==> src/rtl/trace_fifo_mc.sv <==
// Multi-channel trace buffer: round-robin merge of NUM_CH producers into one circular store, FWFT output.
// Latency: a record accepted in cycle N is visible on the output in cycle N+1.
// Backpressure: OVERWRITE=0 stalls producers when full (unless popping); OVERWRITE=1 drops the oldest record.
// Optional statistics outputs (drop_cnt, high_water) exist when TRACE_FIFO_MC_STATS_EN is defined.
module trace_fifo_mc #(
  parameter int DATA_W    = 32,
  parameter int DEPTH     = 16,
  parameter int NUM_CH    = 2,
  parameter int OVERWRITE = 0
) (
  input  logic                                       i_clk,
  input  logic                                       i_rst,
  input  logic [NUM_CH-1:0]                          i_in_valid,
  input  logic [NUM_CH*DATA_W-1:0]                   i_in_data,
  output logic [NUM_CH-1:0]                          o_in_ready,
  output logic                                       o_out_valid,
  output logic [DATA_W-1:0]                          o_out_data,
  output logic [((NUM_CH > 1) ? $clog2(NUM_CH) : 1)-1:0] o_out_ch,
  input  logic                                       i_out_ready,
  output logic [$clog2(DEPTH+1)-1:0]                 o_count,
  output logic                                       o_full
`ifdef TRACE_FIFO_MC_STATS_EN
  ,
  output logic [15:0]                                o_drop_cnt,
  output logic [$clog2(DEPTH+1)-1:0]                 o_high_water
`endif
);

  localparam int CH_W  = (NUM_CH > 1) ? $clog2(NUM_CH) : 1;
  localparam int PTR_W = $clog2(DEPTH);
  localparam int CNT_W = $clog2(DEPTH+1);

  logic [DATA_W-1:0] r_mem_dat [DEPTH];
  logic [CH_W-1:0]   r_mem_ch  [DEPTH];
  logic [PTR_W-1:0]  r_wr_ptr;
  logic [PTR_W-1:0]  r_rd_ptr;
  logic [CNT_W-1:0]  r_count;
  logic [CH_W-1:0]   r_rr_ptr;

  logic              w_gnt_vld;
  logic [CH_W-1:0]   w_gnt_idx;
  logic [CH_W-1:0]   w_cand;
  logic [DATA_W-1:0] w_gnt_dat;
  logic              w_full;
  logic              w_pop;
  logic              w_elig;
  logic              w_push;
  logic              w_ovw;
  logic [CNT_W-1:0]  w_count_nxt;

  // Round-robin search over valid channels, starting at r_rr_ptr.
  always_comb begin
    w_gnt_vld = 1'b0;
    w_gnt_idx = '0;
    w_cand    = '0;
    for (int k = 0; k < NUM_CH; k++) begin
      w_cand = CH_W'((int'(r_rr_ptr) + k) % NUM_CH);
      if (!w_gnt_vld && i_in_valid[w_cand]) begin
        w_gnt_vld = 1'b1;
        w_gnt_idx = w_cand;
      end
    end
  end

  assign w_gnt_dat   = i_in_data[w_gnt_idx*DATA_W +: DATA_W];
  assign w_full      = (r_count == CNT_W'(DEPTH));
  assign o_out_valid = (r_count != '0);
  assign w_pop       = o_out_valid & i_out_ready;
  // A full buffer can still take a record when the head leaves in the same cycle.
  assign w_elig      = (OVERWRITE != 0) || !w_full || w_pop;
  assign w_push      = w_gnt_vld & w_elig & ~i_rst;
  // Overwrite-oldest: full, pushing, nobody popping -> head is discarded.
  assign w_ovw       = w_push & w_full & ~w_pop;

  // One-hot accept to the granted channel only.
  always_comb begin
    o_in_ready = '0;
    for (int c = 0; c < NUM_CH; c++) begin
      o_in_ready[c] = w_push && (w_gnt_idx == CH_W'(c));
    end
  end

  // Occupancy for next cycle; overwrite keeps the buffer at DEPTH.
  always_comb begin
    w_count_nxt = r_count;
    if (w_push && !w_pop && !w_full) begin
      w_count_nxt = r_count + 1'b1;
    end else if (w_pop && !w_push) begin
      w_count_nxt = r_count - 1'b1;
    end
  end

  // Storage write; contents need no reset because count gates the output.
  always_ff @(posedge i_clk) begin
    if (w_push) begin
      r_mem_dat[r_wr_ptr] <= w_gnt_dat;
      r_mem_ch[r_wr_ptr]  <= w_gnt_idx;
    end
  end

  // Pointer, occupancy and arbitration state.
  always_ff @(posedge i_clk) begin
    if (i_rst) begin
      r_wr_ptr <= '0;
      r_rd_ptr <= '0;
      r_count  <= '0;
      r_rr_ptr <= '0;
    end else begin
      if (w_push) begin
        r_wr_ptr <= r_wr_ptr + 1'b1;
        r_rr_ptr <= (w_gnt_idx == CH_W'(NUM_CH-1)) ? '0 : w_gnt_idx + 1'b1;
      end
      if (w_pop || w_ovw) begin
        r_rd_ptr <= r_rd_ptr + 1'b1;
      end
      r_count <= w_count_nxt;
    end
  end

  // First-word fall-through head, forced to zero while empty.
  assign o_out_data = o_out_valid ? r_mem_dat[r_rd_ptr] : '0;
  assign o_out_ch   = o_out_valid ? r_mem_ch[r_rd_ptr]  : '0;
  assign o_count    = r_count;
  assign o_full     = w_full;

`ifdef TRACE_FIFO_MC_STATS_EN
  logic [15:0]      r_drop_cnt;
  logic [CNT_W-1:0] r_high_water;

  // Saturating drop counter and peak occupancy tracker.
  always_ff @(posedge i_clk) begin
    if (i_rst) begin
      r_drop_cnt   <= '0;
      r_high_water <= '0;
    end else begin
      if (w_ovw && (r_drop_cnt != 16'hFFFF)) begin
        r_drop_cnt <= r_drop_cnt + 16'd1;
      end
      if (w_count_nxt > r_high_water) begin
        r_high_water <= w_count_nxt;
      end
    end
  end

  assign o_drop_cnt   = r_drop_cnt;
  assign o_high_water = r_high_water;
`endif

endmodule

==> config.mk <==
export PLATFORM = asap7
export DESIGN_NAME = trace_fifo_mc
export DESIGN_NICKNAME = d
export VERILOG_FILES = /design/src/rtl/trace_fifo_mc.sv
export SDC_FILE = /design/constraint.sdc
export NUM_CORES = 1
export LEC_CHECK = 0
export ABC_CLOCK_PERIOD_IN_PS = 240
export BUFFER_PORTS_ARGS = -buffer_cell BUFx4_ASAP7_75t_R
export CAP_MARGIN = 25
export CORE_ASPECT_RATIO = 0.5
export CORE_MARGIN = 2.5
export CORE_UTILIZATION = 57
export CORNER = BC
export CTS_BUF_LIST = BUFx2_ASAP7_75t_R
export CTS_CLUSTER_SIZE = 8
export DETAILED_ROUTE_END_ITERATION = 12
export PLACE_DENSITY_LB_ADDON = 0.3
export REMOVE_ABC_BUFFERS = 1
export SETUP_SLACK_MARGIN = 15.0
export SYNTH_ARGS = -nofsm -noshare
export SYNTH_HDL_FRONTEND = slang
export SYNTH_SLANG_ARGS = --single-unit
==> constraint.sdc <==
# times in ps, capacitances in fF
create_clock -name i_clk -period 240 [get_ports i_clk]
set_clock_uncertainty 15 [all_clocks]
set_input_delay 48 -clock i_clk [delete_from_list [all_inputs] [get_ports i_clk]]
set_output_delay 48 -clock i_clk [all_outputs]
set_load 3 [all_outputs]
## Yosys cells after proc, flatten, opt, wreduce, memory -nomap -nowiden

Memory sizes are Yosys's and may differ from the RTL's. A register that Yosys moved wholly into a read port is not among the register bits.
Index checks and enable logic that the tools add are counted.

| storage, ports and cells | value |
|---|---|
| bits in writable memories | 528 |
| input port bits | 69 |
| register bits after elaboration | 14 |
| memories kept | 2 |
| output and inout bits | 42 |
| word-level logic and storage cells | 57 |

Memories:

| memory | depth | bits a word | read ports | clocked after Yosys merged registers in | wr ports | RTL line | text |
|---|---|---|---|---|---|---|---|
| r_mem_dat | 16 | 32 | 1 | 1 | 1 | 33 | `logic [DATA_W-1:0] r_mem_dat [DEPTH];` |
| r_mem_ch | 16 | 1 | 1 | 1 | 1 | 34 | `logic [CH_W-1:0] r_mem_ch [DEPTH];` |

| operators by class | value |
|---|---|
| $lt $le $gt $ge | 2 |
| $add $sub $neg | 6 |
| equality and inequality tests | 1 |
| bitwise gates (word level) | 8 |
| muxes and demuxes | 19 |
| reductions and logical operators | 14 |
| shift-type cells | 1 |

Operator list:

| operator | number |
|---|---|
| $shiftx A64 B7 Y32 | 1 |
| $mux W32 | 1 |
| $mux W4 | 4 |
| $mux W1 | 12 |
| $mux W5 | 2 |
| $add A4 B1 Y4 const B | 2 |
| $logic_and A1 B1 Y1 | 6 |
| $add A5 B1 Y5 const B | 1 |
| $and A1 B1 Y1 | 5 |
| $eq A5 B5 Y1 const B | 1 |
| $reduce_bool A5 Y1 | 1 |
| $sub A5 B1 Y5 const B | 1 |
| $logic_not A1 Y1 | 4 |
| $lt A1 B2 Y1 const B | 2 |
| $not A1 Y1 | 3 |
| $add A1 B1 Y1 const B | 2 |
| $logic_or A1 B1 Y1 | 2 |
| $reduce_bool A2 Y1 | 1 |

## Depth between registers and ports, before layout

Gate-level depths: netlist (run 1).

| logic depth | value |
|---|---|
| depth after elaboration | 13 |
| gate-level depth with buffers | 9 |
| depth with buffers taken out | 9 |

## Worst setup path before layout (run 1)

No wires, ideal clock.

| timing path | value |
|---|---|
| path type | register -> register |
| from | register r_count[2] (netlist: o_count[2]) |
| to | register r_count[3] (netlist: o_count[3]) |
| path buffers | 0 |
| stages on the path, launching flop included | 10 |
| slack | -32.8 ps |
| data required time | 210.0 ps |
| arrival | 242.7 ps |
| library setup time | 15.0 ps |
| period minus slack after synthesis | 272.8 ps |
| cells stage by stage | DFFHQNx1 AND4x2 OA211x2 NAND2x1 FAx1 FAx1 AND3x1 AO32x1 XNOR2x2 AND2x2 |

| between the ends | value |
|---|---|
| word-level cells in the longest chain between the ends | 8 |
| elaborated cells on any way between the ends | 17 |
| classes of those cells | 2 x add/sub; 1 x eq/ne; 2 x mux; 3 x bitwise; 9 x reduce/logical |

Ends and longest elaborated chain:

| item | RTL line | text |
|---|---|---|
| start, declared | 37 | `logic [CNT_W-1:0] r_count;` |
| start signal, assigned | 116 | `r_count <= w_count_nxt;` |
| $eq A5 B5 Y1 / $reduce_bool A5 Y1 (equally long branches) | 66, 67 |  |
| $logic_not A1 Y1 / $and A1 B1 Y1 (equally long branches) | 70, 86, 68 |  |
| $logic_or A1 B1 Y1 | 70 | `assign w_elig = (OVERWRITE != 0) \|\| !w_full \|\| w_pop;` |
| $and A1 B1 Y1 (2 in a row) | 71 | `assign w_push = w_gnt_vld & w_elig & ~i_rst;` |
| $logic_and A1 B1 Y1 / $logic_not A1 Y1 (equally long branches) | 86, 88 |  |
| $logic_and A1 B1 Y1, on equally long branches | 86, 88 |  |
| $mux W5 / $reduce_bool A2 Y1 (equally long branches) | - |  |

Several ways; a longest one is shown, not always the timed one. The select of a mux whose other input is x is not followed.
A chain may end at the register's enable or synchronous reset.

==> impl_metrics.yaml, run 1 <==
global_routing:
  grt_pass1_vias: 23700
  grt_max_degree: 48
  grt_usage: 0.0992
  gr-total-overflow: 0
  grt_pass1_wl_um: 12500
place:
  dp_slack_ps: -47.9
  dp.cells: 3183
  gp_congestion: 0.557
  portBuffers: 110
  dpl-instance-area_um2: 396
  hpwlAfterDp_um: 5050
setup_path:
  crit_required_ps: 177
  end_kind: "primary output"
  worst-path-buf-inv: 3
  worstSetupStartpointType: "flip-flop"
  critPathTopFamily: "compound AO/OA/AOI/OAI gates"
  crit_chain: "BUFx6f, BUFx12f, OA211x2, OR3x1, AO33x2, BUFx4"
  cp_slowest_stage_delay_ps: 56
  setup.worst_path.class: "flip-flop to primary output"
  slowest_stage: "DFFHQNx3"
  worstPathMaxFanout: 47
  critPathArrivalTime_ps: 313
detailed_routing:
  drc: 0
  postRouteAntennaNets: 0
  vias: 27300
  wire_per_inst_um: 2.44
  avgViaCountPerCell: 7.92
  drt_iter0_drc: 559
  firstDrtPassIters: 4
  postRouteWirelength_um: 8430
floorplan:
  coreArea_um2: 647
  rows: 66
  initial_core_util: 0.583
  pin_count: 111
  die_w_um: 41.4
  die_y_um: 23.2
  die-area_um2: 959
sta:
  worst_pin_slew_ps: 72.7
  final_max_slew_viol_count: 0
  finalHoldViolations: 0
  rsz0062_at_grt: "true"
  period_share: 1.57
  layout_setup_ws_ps: -136
  fmax_ghz: 2.66
  post-route-min-period_ps: 376
  setup_viol: 573
  slew_headroom: 0.773
  whs_ps: 12.0
clock_tree:
  max-clock-path-buffers: 3
  cts_sinks: 546
  cts_root_buf: "BUFx2"
  insertion_delay_ps: 81
  cts_max_level: 3
  cts_tree: "built"
  cts_inserted_buffers: 85
  clkTransAtPathRegs_ps: 20
layout:
  fin_cells: 3453
  drive_gt1_frac: 0.448
  postLayoutCellArea_um2: 427
  areaGrowthSynthToFinish_pct: 13.2
  final_nets: 3299
  fillers: 3208
  diodes: 0
synth:
  synth_area_um2: 377
  synth.most_common_cell: "NAND2x1"
  synth_compound_area_frac: 0.249
  ys_seq_area_frac: 0.422
  synth_common_cells: "NAND2x1, DFFHQNx1, OA21x2"
  synth.largest_area_cell: "DFFHQNx1"
  yosysUniqueCellTypes: 28
  ys_top_cells_by_area: "DFFHQNx1, NAND2x1, OA21x2"
  avgSynthCellArea_um2: 0.126
  ys_ff_latch: 546
  yosys.area_share.adder: 0.00108
  yosysWarnings: 1
  synth_top_flop_cell: "DFFHQNx1"
  synthSimpleGateAreaFrac: 0.235
  synth_xor_area_frac: 0.00255
  synthCells: 2986
  synth_top_area_frac: 0.422
  async_reset_ff_frac: 0
  synth_comb_area_leader: "compound AO/OA/AOI/OAI gates"
run:
  max_cap_violations: 0
run_status:
  outcome: "complete, but fails checks"
  violations: "setup timing"
pwr:
  peakVddDrop_uv: 9960
  p_per_area_nw_per_um2: 28200
  leakagePower_nw: 312
worst_hold_path:
  min_path_type: "primary input to flip-flop"
## area by class of cell
class,instances,area [um^2],area share
clock inverters,8,0.467,0.00109
inverters,285,12.6,0.0294
repair buffers,422,54.5,0.128
clock buffers,138,10.1,0.0236
flip-flops and latches,546,159,0.373
multi-input cells,1888,185,0.433
well taps,166,4.84,0.0113
## worst min-delay path, cell delays in order
cell,delay [ps]
BUFx4,14
BUFx2,13
INVx1,7
BUFx3,20
AND3x1,15
## sequential cells by signal, indices dropped and copies added (netlist names), named ones only
signal and cells:
o_count 5, r_mem_dat 512, r_rr_ptr 1, r_wr_ptr 4, r_mem_ch 16, r_rd_ptr 4
## path summary, 6_finish.rpt
path	from	endpoint	slack [ps]	cells past startpoint
worst min-delay path	i_rst	r_rd_ptr[0]	12	5
worst min register to register	r_mem_dat[14][29]	r_mem_dat[14][29]	30	2
worst max register to register	o_count[0]	o_count[3]	-51	14
worst max-delay path	flip-flop	o_out_data[1]	-136	6
## report_power, final
group | total, W | internal [W] | switching [W]
Clock | 0.00199 | 0.000753 | 0.00124
Sequential | 0.00483 | 0.00435 | 0.000477
Combinational | 0.00523 | 0.00311 | 0.00212
Total | 0.0120 | 0.00821 | 0.00383
## cells by family after synthesis
group | count (synthesis)
compound gates | 871
simple gates | 1009
buf+inv | 552
xor+xnor | 6
fa+ha+maj | 2
flops | 546
## repair_timing
| item | 4_1_cts | 5_1_grt |
|---|---|---|
| cloned | 16 | 19 |
| hold buffers | 35 | 3 |
| pin swaps | 16 | 22 |
| gates resized for setup | 103 | 76 |
| setup endpoints to repair | 575 | 577 |
| endpoints found under the hold margin | 349 | 17 |
| setup buffers | 26 | 25 |
## routing by layer
layer  vias up  routed length, um  track usage
M6           0                  4            0
M3        1851               3820        0.188
M7           -                  0            0
M5           4                240       0.0200
M2       14900               3210        0.253
M4         229               1160       0.0207
M1       10400                  -            -
## cell usage in the layout, fill, tap and decap left out, types with 4 or more instances in the layout
| master | instances |
|---|---|
| NAND2x1 | 782 |
| DFFHQNx1 | 543 |
| OA21x2 | 520 |
| INVx1 | 281 |
| OA211x2 | 267 |
| BUFx2 | 176 |
| BUFx6f | 137 |
| OR3x1 | 135 |
| BUFx4 | 111 |
| BUFx3 | 80 |
| AO21x1 | 42 |
| AND2x2 | 40 |
| BUFx12f | 38 |
| AO33x2 | 33 |
| NAND2x2 | 11 |
| INVx2 | 11 |
| NOR2x1 | 10 |
| BUFx4f | 9 |
| OR5x2 | 8 |
| OR4x2 | 7 |
| AND3x1 | 7 |
| BUFx10 | 5 |
| XNOR2x2 | 4 |
## stage by stage
step | util | setup TNS [ps] | total power, W
after floorplan | - | -115413 | 0.00881
after global placement | 0.612 | -12679 | 0.00983
after detailed placement | 0.612 | -13655 | 0.00985
after CTS | 0.646 | -13359 | 0.0118
after global routing | 0.660 | -23947 | 0.0124
final | 0.660 | -20216 | 0.0120
(Power assumes the default switching activity.)
==> inputs of run 2 (changes only) <==
--- a/config.mk
+++ b/config.mk
@@ -6,15 +6,15 @@
 export NUM_CORES = 1
 export LEC_CHECK = 0
 export ABC_CLOCK_PERIOD_IN_PS = 240
-export BUFFER_PORTS_ARGS = -buffer_cell BUFx4_ASAP7_75t_R
 export CAP_MARGIN = 25
 export CORE_ASPECT_RATIO = 0.5
 export CORE_MARGIN = 2.5
-export CORE_UTILIZATION = 57
+export CORE_UTILIZATION = 59
 export CORNER = BC
 export CTS_BUF_LIST = BUFx2_ASAP7_75t_R
 export CTS_CLUSTER_SIZE = 8
 export DETAILED_ROUTE_END_ITERATION = 12
+export DONT_BUFFER_PORTS = 1
 export PLACE_DENSITY_LB_ADDON = 0.3
 export REMOVE_ABC_BUFFERS = 1
 export SETUP_SLACK_MARGIN = 15.0
==> impl_metrics.yaml, run 2 (synthesis results as in run 1) <==
sta:
  fmax_ghz: 2.77
  worst_pin_slew_ps: 101
  final_max_slew_viol_count: 0
  period_share: 1.51
  layout_setup_ws_ps: -121
  post-route-min-period_ps: 361
  rsz0062_at_grt: "true"
  setup_viol: 572
  slew_headroom: 0.684
  finalHoldViolations: 0
  tns_ps: -22068
global_routing:
  grt_max_degree: 42
  grt_pass1_wl_um: 12300
  gr-total-overflow: 0
  grt_pass1_vias: 23300
  grt_usage: 0.100
setup_path:
  slowest_stage: "DFFHQNx3"
  worstReg2RegEnd: "o_count[4]"
  end_kind: "primary output"
  cp_slowest_stage_delay_ps: 53
  regToRegStartpoint: "o_count[3]"
  r2r_slack_ps: -55
  crit_chain: "BUFx6f, BUFx24, OA211x2, OR3x1, AO33x2"
  worstSetupStartpointType: "flip-flop"
  crit_required_ps: 177
  setup.worst_path.class: "flip-flop to primary output"
  critPathArrivalTime_ps: 298
  r2r_cells: 13
  worstPathMaxFanout: 41
layout:
  largest_reg_flops: 512
  final_nets: 3205
  largest_register: "r_mem_dat"
  diodes: 0
  final_common_cell: "NAND2x1"
  regArea_um2: 159
  multi_input_area_um2: 186
  final_cell_mix: "NAND2x1, DFFHQNx1, OA21x2, INVx1, OA211x2"
  fillers: 3102
  postLayoutCellArea_um2: 413
  drive_gt1_frac: 0.437
  areaGrowthSynthToFinish_pct: 9.48
place:
  gp_congestion: 0.558
  portBuffers: 0
  hpwlAfterDp_um: 4850
  dpl-instance-area_um2: 384
worst_hold_path:
  hp-start: "i_in_data[11]"
  min_path_type: "primary input to flip-flop"
  hold_end: "r_mem_dat[4][11]"
  holdPathStages: 5
floorplan:
  die-area_um2: 932
  rows: 65
  coreArea_um2: 626
  initial_core_util: 0.602
  pin_count: 111
  die_y_um: 22.9
  die_w_um: 40.7
pwr:
  combPwrFrac: 0.407
  sequentialPowerShare: 0.424
  p_sw_w: 0.00370
  leakagePower_nw: 295
  total_power_w: 0.0114
  p_per_area_nw_per_um2: 27600
  p_int_w: 0.00770
  p_clk_frac: 0.169
  p_sw_frac: 0.325
  peakVddDrop_uv: 7530
clock_tree:
  cts_root_buf: "BUFx2"
  insertion_delay_ps: 83
  cts_inserted_buffers: 85
  max-clock-path-buffers: 3
  cts_sinks: 546
  cts_tree: "built"
  clkTransAtPathRegs_ps: 20
  cts_max_level: 3
run:
  max_cap_violations: 0
detailed_routing:
  postRouteAntennaNets: 0
  firstDrtPassIters: 4
  drc: 0
  wire_per_inst_um: 2.43
  postRouteWirelength_um: 8150
  drt_iter0_drc: 668
  avgViaCountPerCell: 7.98
  vias: 26700
run_status:
  outcome: "complete, but fails checks"
  violations: "setup timing"
==> run 2: cell count changes in the layout (fill, tap and decap cells not counted), moves of 6 or more <==
cell	change
BUFx6f	-25
BUFx2	+57
BUFx3	-6
BUFx4	-108
NAND2x1	-21
NAND2x2	+21
BUFx12f	-11
==> run 2: power by group through the flow <==
stage	combinational (W)	sequential (W)	clock (W)
floorplan	0.00374	0.00507	0
global placement	0.00444	0.00494	0
detailed placement	0.00447	0.00495	0
CTS	0.00460	0.00482	0.00192
global route	0.00483	0.00487	0.00204
finish	0.00463	0.00483	0.00193
==> run 2: final cells by class <==
class | instances | area share
clock buffer | 131 | 0.0231
inverter | 285 | 0.0304
tap | 163 | 0.0115
multi-input combinational | 1888 | 0.451
sequential | 546 | 0.386
clock inverter | 6 | 0.000848
timing repair buffer | 328 | 0.0968
==> run 2: worst max-delay path by stage <==
stage | start | endpoint | slack (ps) | cells past startpoint
after CTS | flip-flop | o_out_data[13] | -115 | 6
after floorplan | flip-flop | o_out_data[23] | -1214 | 3
after global placement | i_in_valid[0] | o_count[4] | -30 | 10
after global routing | flip-flop | o_out_data[31] | -133 | 6
after detailed placement | i_in_valid[0] | o_count[4] | -33 | 10
final | flip-flop | o_out_data[24] | -121 | 5
==> run 2: routing by layer <==
layer | GRT usage | wire length [um] | part of all wire | vias to the layer above
M4 | 0.0257 | 1140 | 0.14 | 275
M1 | - | - | - | 10200
M5 | 0.0260 | 318 | 0.039 | 4
M2 | 0.251 | 3030 | 0.37 | 14500
M6 | 0 | 1 | 0.00012 | 0
M3 | 0.187 | 3650 | 0.45 | 1788
M7 | 0 | 0 | 0 | -
==> run 2: repair_timing <==
action,in CTS,in global routing
hold endpoints to repair,530,91
resized for setup,81,54
setup endpoints to repair,574,578
hold buffers,76,23
setup buffers,20,6
gates cloned,16,6
pin swaps,11,18
==> run 2: critical path: cells and delay by family (launching register included) <==
family	cells	cell delay [ps]
AO/OA/AOI/OAI	2	72
buffers and inverters	2	47
flip-flops	1	53
AND/OR/NAND/NOR	1	21
==> run 2: per-stage QoR <==
stage          setup WS [ps]  std cells  hold slack [ps]   util
2_1_floorplan          -1214       2719             28.0      -
3_3_place_gp           -30.5       3063             28.9  0.612
3_5_place_dp           -33.5       3063             29.3  0.612
4_1_cts                 -115       3312             1.38  0.650
5_1_grt                 -133       3347            0.293  0.659
6_report                -121       3347             7.56  0.659
==> inputs of run 3 (changes only) <==
--- a/config.mk
+++ b/config.mk
@@ -16,7 +16,6 @@
 export DETAILED_ROUTE_END_ITERATION = 12
 export DONT_BUFFER_PORTS = 1
 export PLACE_DENSITY_LB_ADDON = 0.3
-export REMOVE_ABC_BUFFERS = 1
 export SETUP_SLACK_MARGIN = 15.0
 export SYNTH_ARGS = -nofsm -noshare
 export SYNTH_HDL_FRONTEND = slang
==> impl_metrics.yaml, run 3 (synthesis results as in run 1) <==
place:
  gp_congestion: 0.572
  portBuffers: 0
  hpwlAfterDp_um: 5240
  dp.cells: 3103
  dp_slack_ps: -27.7
global_routing:
  grt_use_m2: 0.259
  grt_usage: 0.106
  use_m4: 0.0296
  gr-max-usage-layer: "M2"
  grt_use_m3: 0.204
  grt_pass1_vias: 23800
  grt_max_degree: 32
  gr-total-overflow: 0
  grt_pass1_wl_um: 12800
setup_path:
  worstPathMaxFanout: 15
  r2r_cells: 9
  r2r_slack_ps: -48
  setup.worst_path.class: "flip-flop to primary output"
  worstReg2RegEnd: "r_mem_dat[12][12]"
  end_kind: "primary output"
  regToRegStartpoint: "o_count[4]"
  crit_required_ps: 177
  worstSetupStartpointType: "flip-flop"
  critPathArrivalTime_ps: 297
run:
  max_cap_violations: 0
sta:
  slew_headroom: 0.777
  layout_setup_ws_ps: -120
  post-route-min-period_ps: 360
  worst_pin_slew_ps: 71.4
  tns_ps: -16570
  finalHoldViolations: 0
  rsz0062_at_grt: "true"
  setup_viol: 569
  final_max_slew_viol_count: 0
  period_share: 1.50
  whs_ps: 9.20
  fmax_ghz: 2.77
run_status:
  outcome: "complete, but fails checks"
  violations: "setup timing"
clock_tree:
  insertion_delay_ps: 87
  cts_inserted_buffers: 85
  clkTransAtPathRegs_ps: 23
  cts_root_buf: "BUFx2"
  cts_tree: "built"
  cts_sinks: 546
  max-clock-path-buffers: 3
  cts_max_level: 3
detailed_routing:
  avgViaCountPerCell: 7.97
  drt_iter0_drc: 780
  postRouteWirelength_um: 8740
  vias: 27400
  wire_per_inst_um: 2.55
  drc: 0
  firstDrtPassIters: 4
  postRouteAntennaNets: 0
worst_hold_path:
  hp-start: "i_in_data[19]"
  holdPathStages: 5
  min_path_type: "primary input to flip-flop"
  hold_end: "r_mem_dat[2][19]"
floorplan:
  coreArea_um2: 626
  rows: 65
  initial_core_util: 0.602
  pin_count: 111
  die_w_um: 40.7
  die-area_um2: 932
  die_y_um: 22.9
pwr:
  p_sw_frac: 0.328
  p_int_w: 0.00792
  p_clk_frac: 0.170
  sequentialPowerShare: 0.416
  combPwrFrac: 0.414
  p_per_area_nw_per_um2: 27400
  p_sw_w: 0.00386
  peakVddDrop_uv: 7950
  leakagePower_nw: 321
layout:
  diodes: 0
  final_nets: 3281
  largest_reg_flops: 512
  drive_gt1_frac: 0.492
  areaGrowthSynthToFinish_pct: 14.2
  final_cell_mix: "NAND2x1, DFFHQNx1, OA21x2, INVx1, OA211x2"
  final_common_cell: "NAND2x1"
  fin_cells: 3433
  fin_util: 0.687
  largest_register: "r_mem_dat"
synth:
  syn_nets: 3057
==> run 3: cell types whose count changed in the layout (fill, tap and decap cells not counted), moves of 3 or more <==
cell	previous run	this run
BUFx12f	27	46
BUFx2	233	252
NAND2x2	32	158
NAND2x1	761	635
INVx2	9	14
BUFx4f	5	15
BUFx3	74	104
INVx1	281	278
BUFx4	3	7
==> run 3: power by group through the flow <==
stage / Combinational (W) / Sequential [W] / Clock [W]
after detailed placement: 0.00460 / 0.00502 / 0
after CTS: 0.00484 / 0.00489 / 0.00199
after global routing: 0.00507 / 0.00493 / 0.00212
final: 0.00488 / 0.00489 / 0.00200
after global placement: 0.00457 / 0.00501 / 0
after floorplan: 0.00419 / 0.00498 / 0
==> run 3: worst max path at each step <==
stage	cells past startpoint	slack, ps	end	start
CTS	7	-119	o_out_data[5]	flip-flop
finish	6	-120	o_out_data[15]	flip-flop
global route	6	-134	o_out_data[16]	flip-flop
detailed placement	10	-28	o_count[4]	i_in_valid[1]
global placement	10	-29	o_count[4]	i_in_valid[1]
floorplan	9	-26	o_count[3]	o_count[2]
==> run 3: per-stage QoR <==
step | instance area (um^2) | total power (W)
after global placement | 396 | 0.00958
after global routing | 430 | 0.0121
after CTS | 423 | 0.0117
after floorplan | 397 | 0.00917
after detailed placement | 396 | 0.00962
final | 430 | 0.0118
==> run 3: area by class of cell <==
type / count / area (um^2)
clock buffers: 136 / 9.91
inverters: 285 / 12.6
repair buffers: 403 / 49.1
well taps: 163 / 4.75
flip-flops and latches: 546 / 159
multi-input cells: 1889 / 194
clock inverters: 11 / 0.656
fillers: 3008 / 196
==> run 3: routing by layer <==
layer / part of all wire / routed length (um) / vias to the layer above
M1: - / - / 10300
M2: 0.36 / 3180 / 14900
M3: 0.46 / 4050 / 1825
M4: 0.14 / 1220 / 265
M5: 0.033 / 285 / 0
M6: 0 / 0 / 0
M7: 0 / 0 / -
==> run 3: worst max-delay path: stages (launching register included) <==
cell and delay [ps]:
DFFHQNx3 59, BUFx6f 21, BUFx12f 23, NAND2x1 6, OA211x2 25, OR3x1 23, AO33x2 34
==> run 3: what timing repair did <==
item	in CTS	in global routing
gates cloned	20	11
pin swaps	12	15
hold endpoints to repair	546	49
setup buffers	20	16
setup endpoints to repair	567	575
gates resized for setup	111	57
hold buffers	97	19
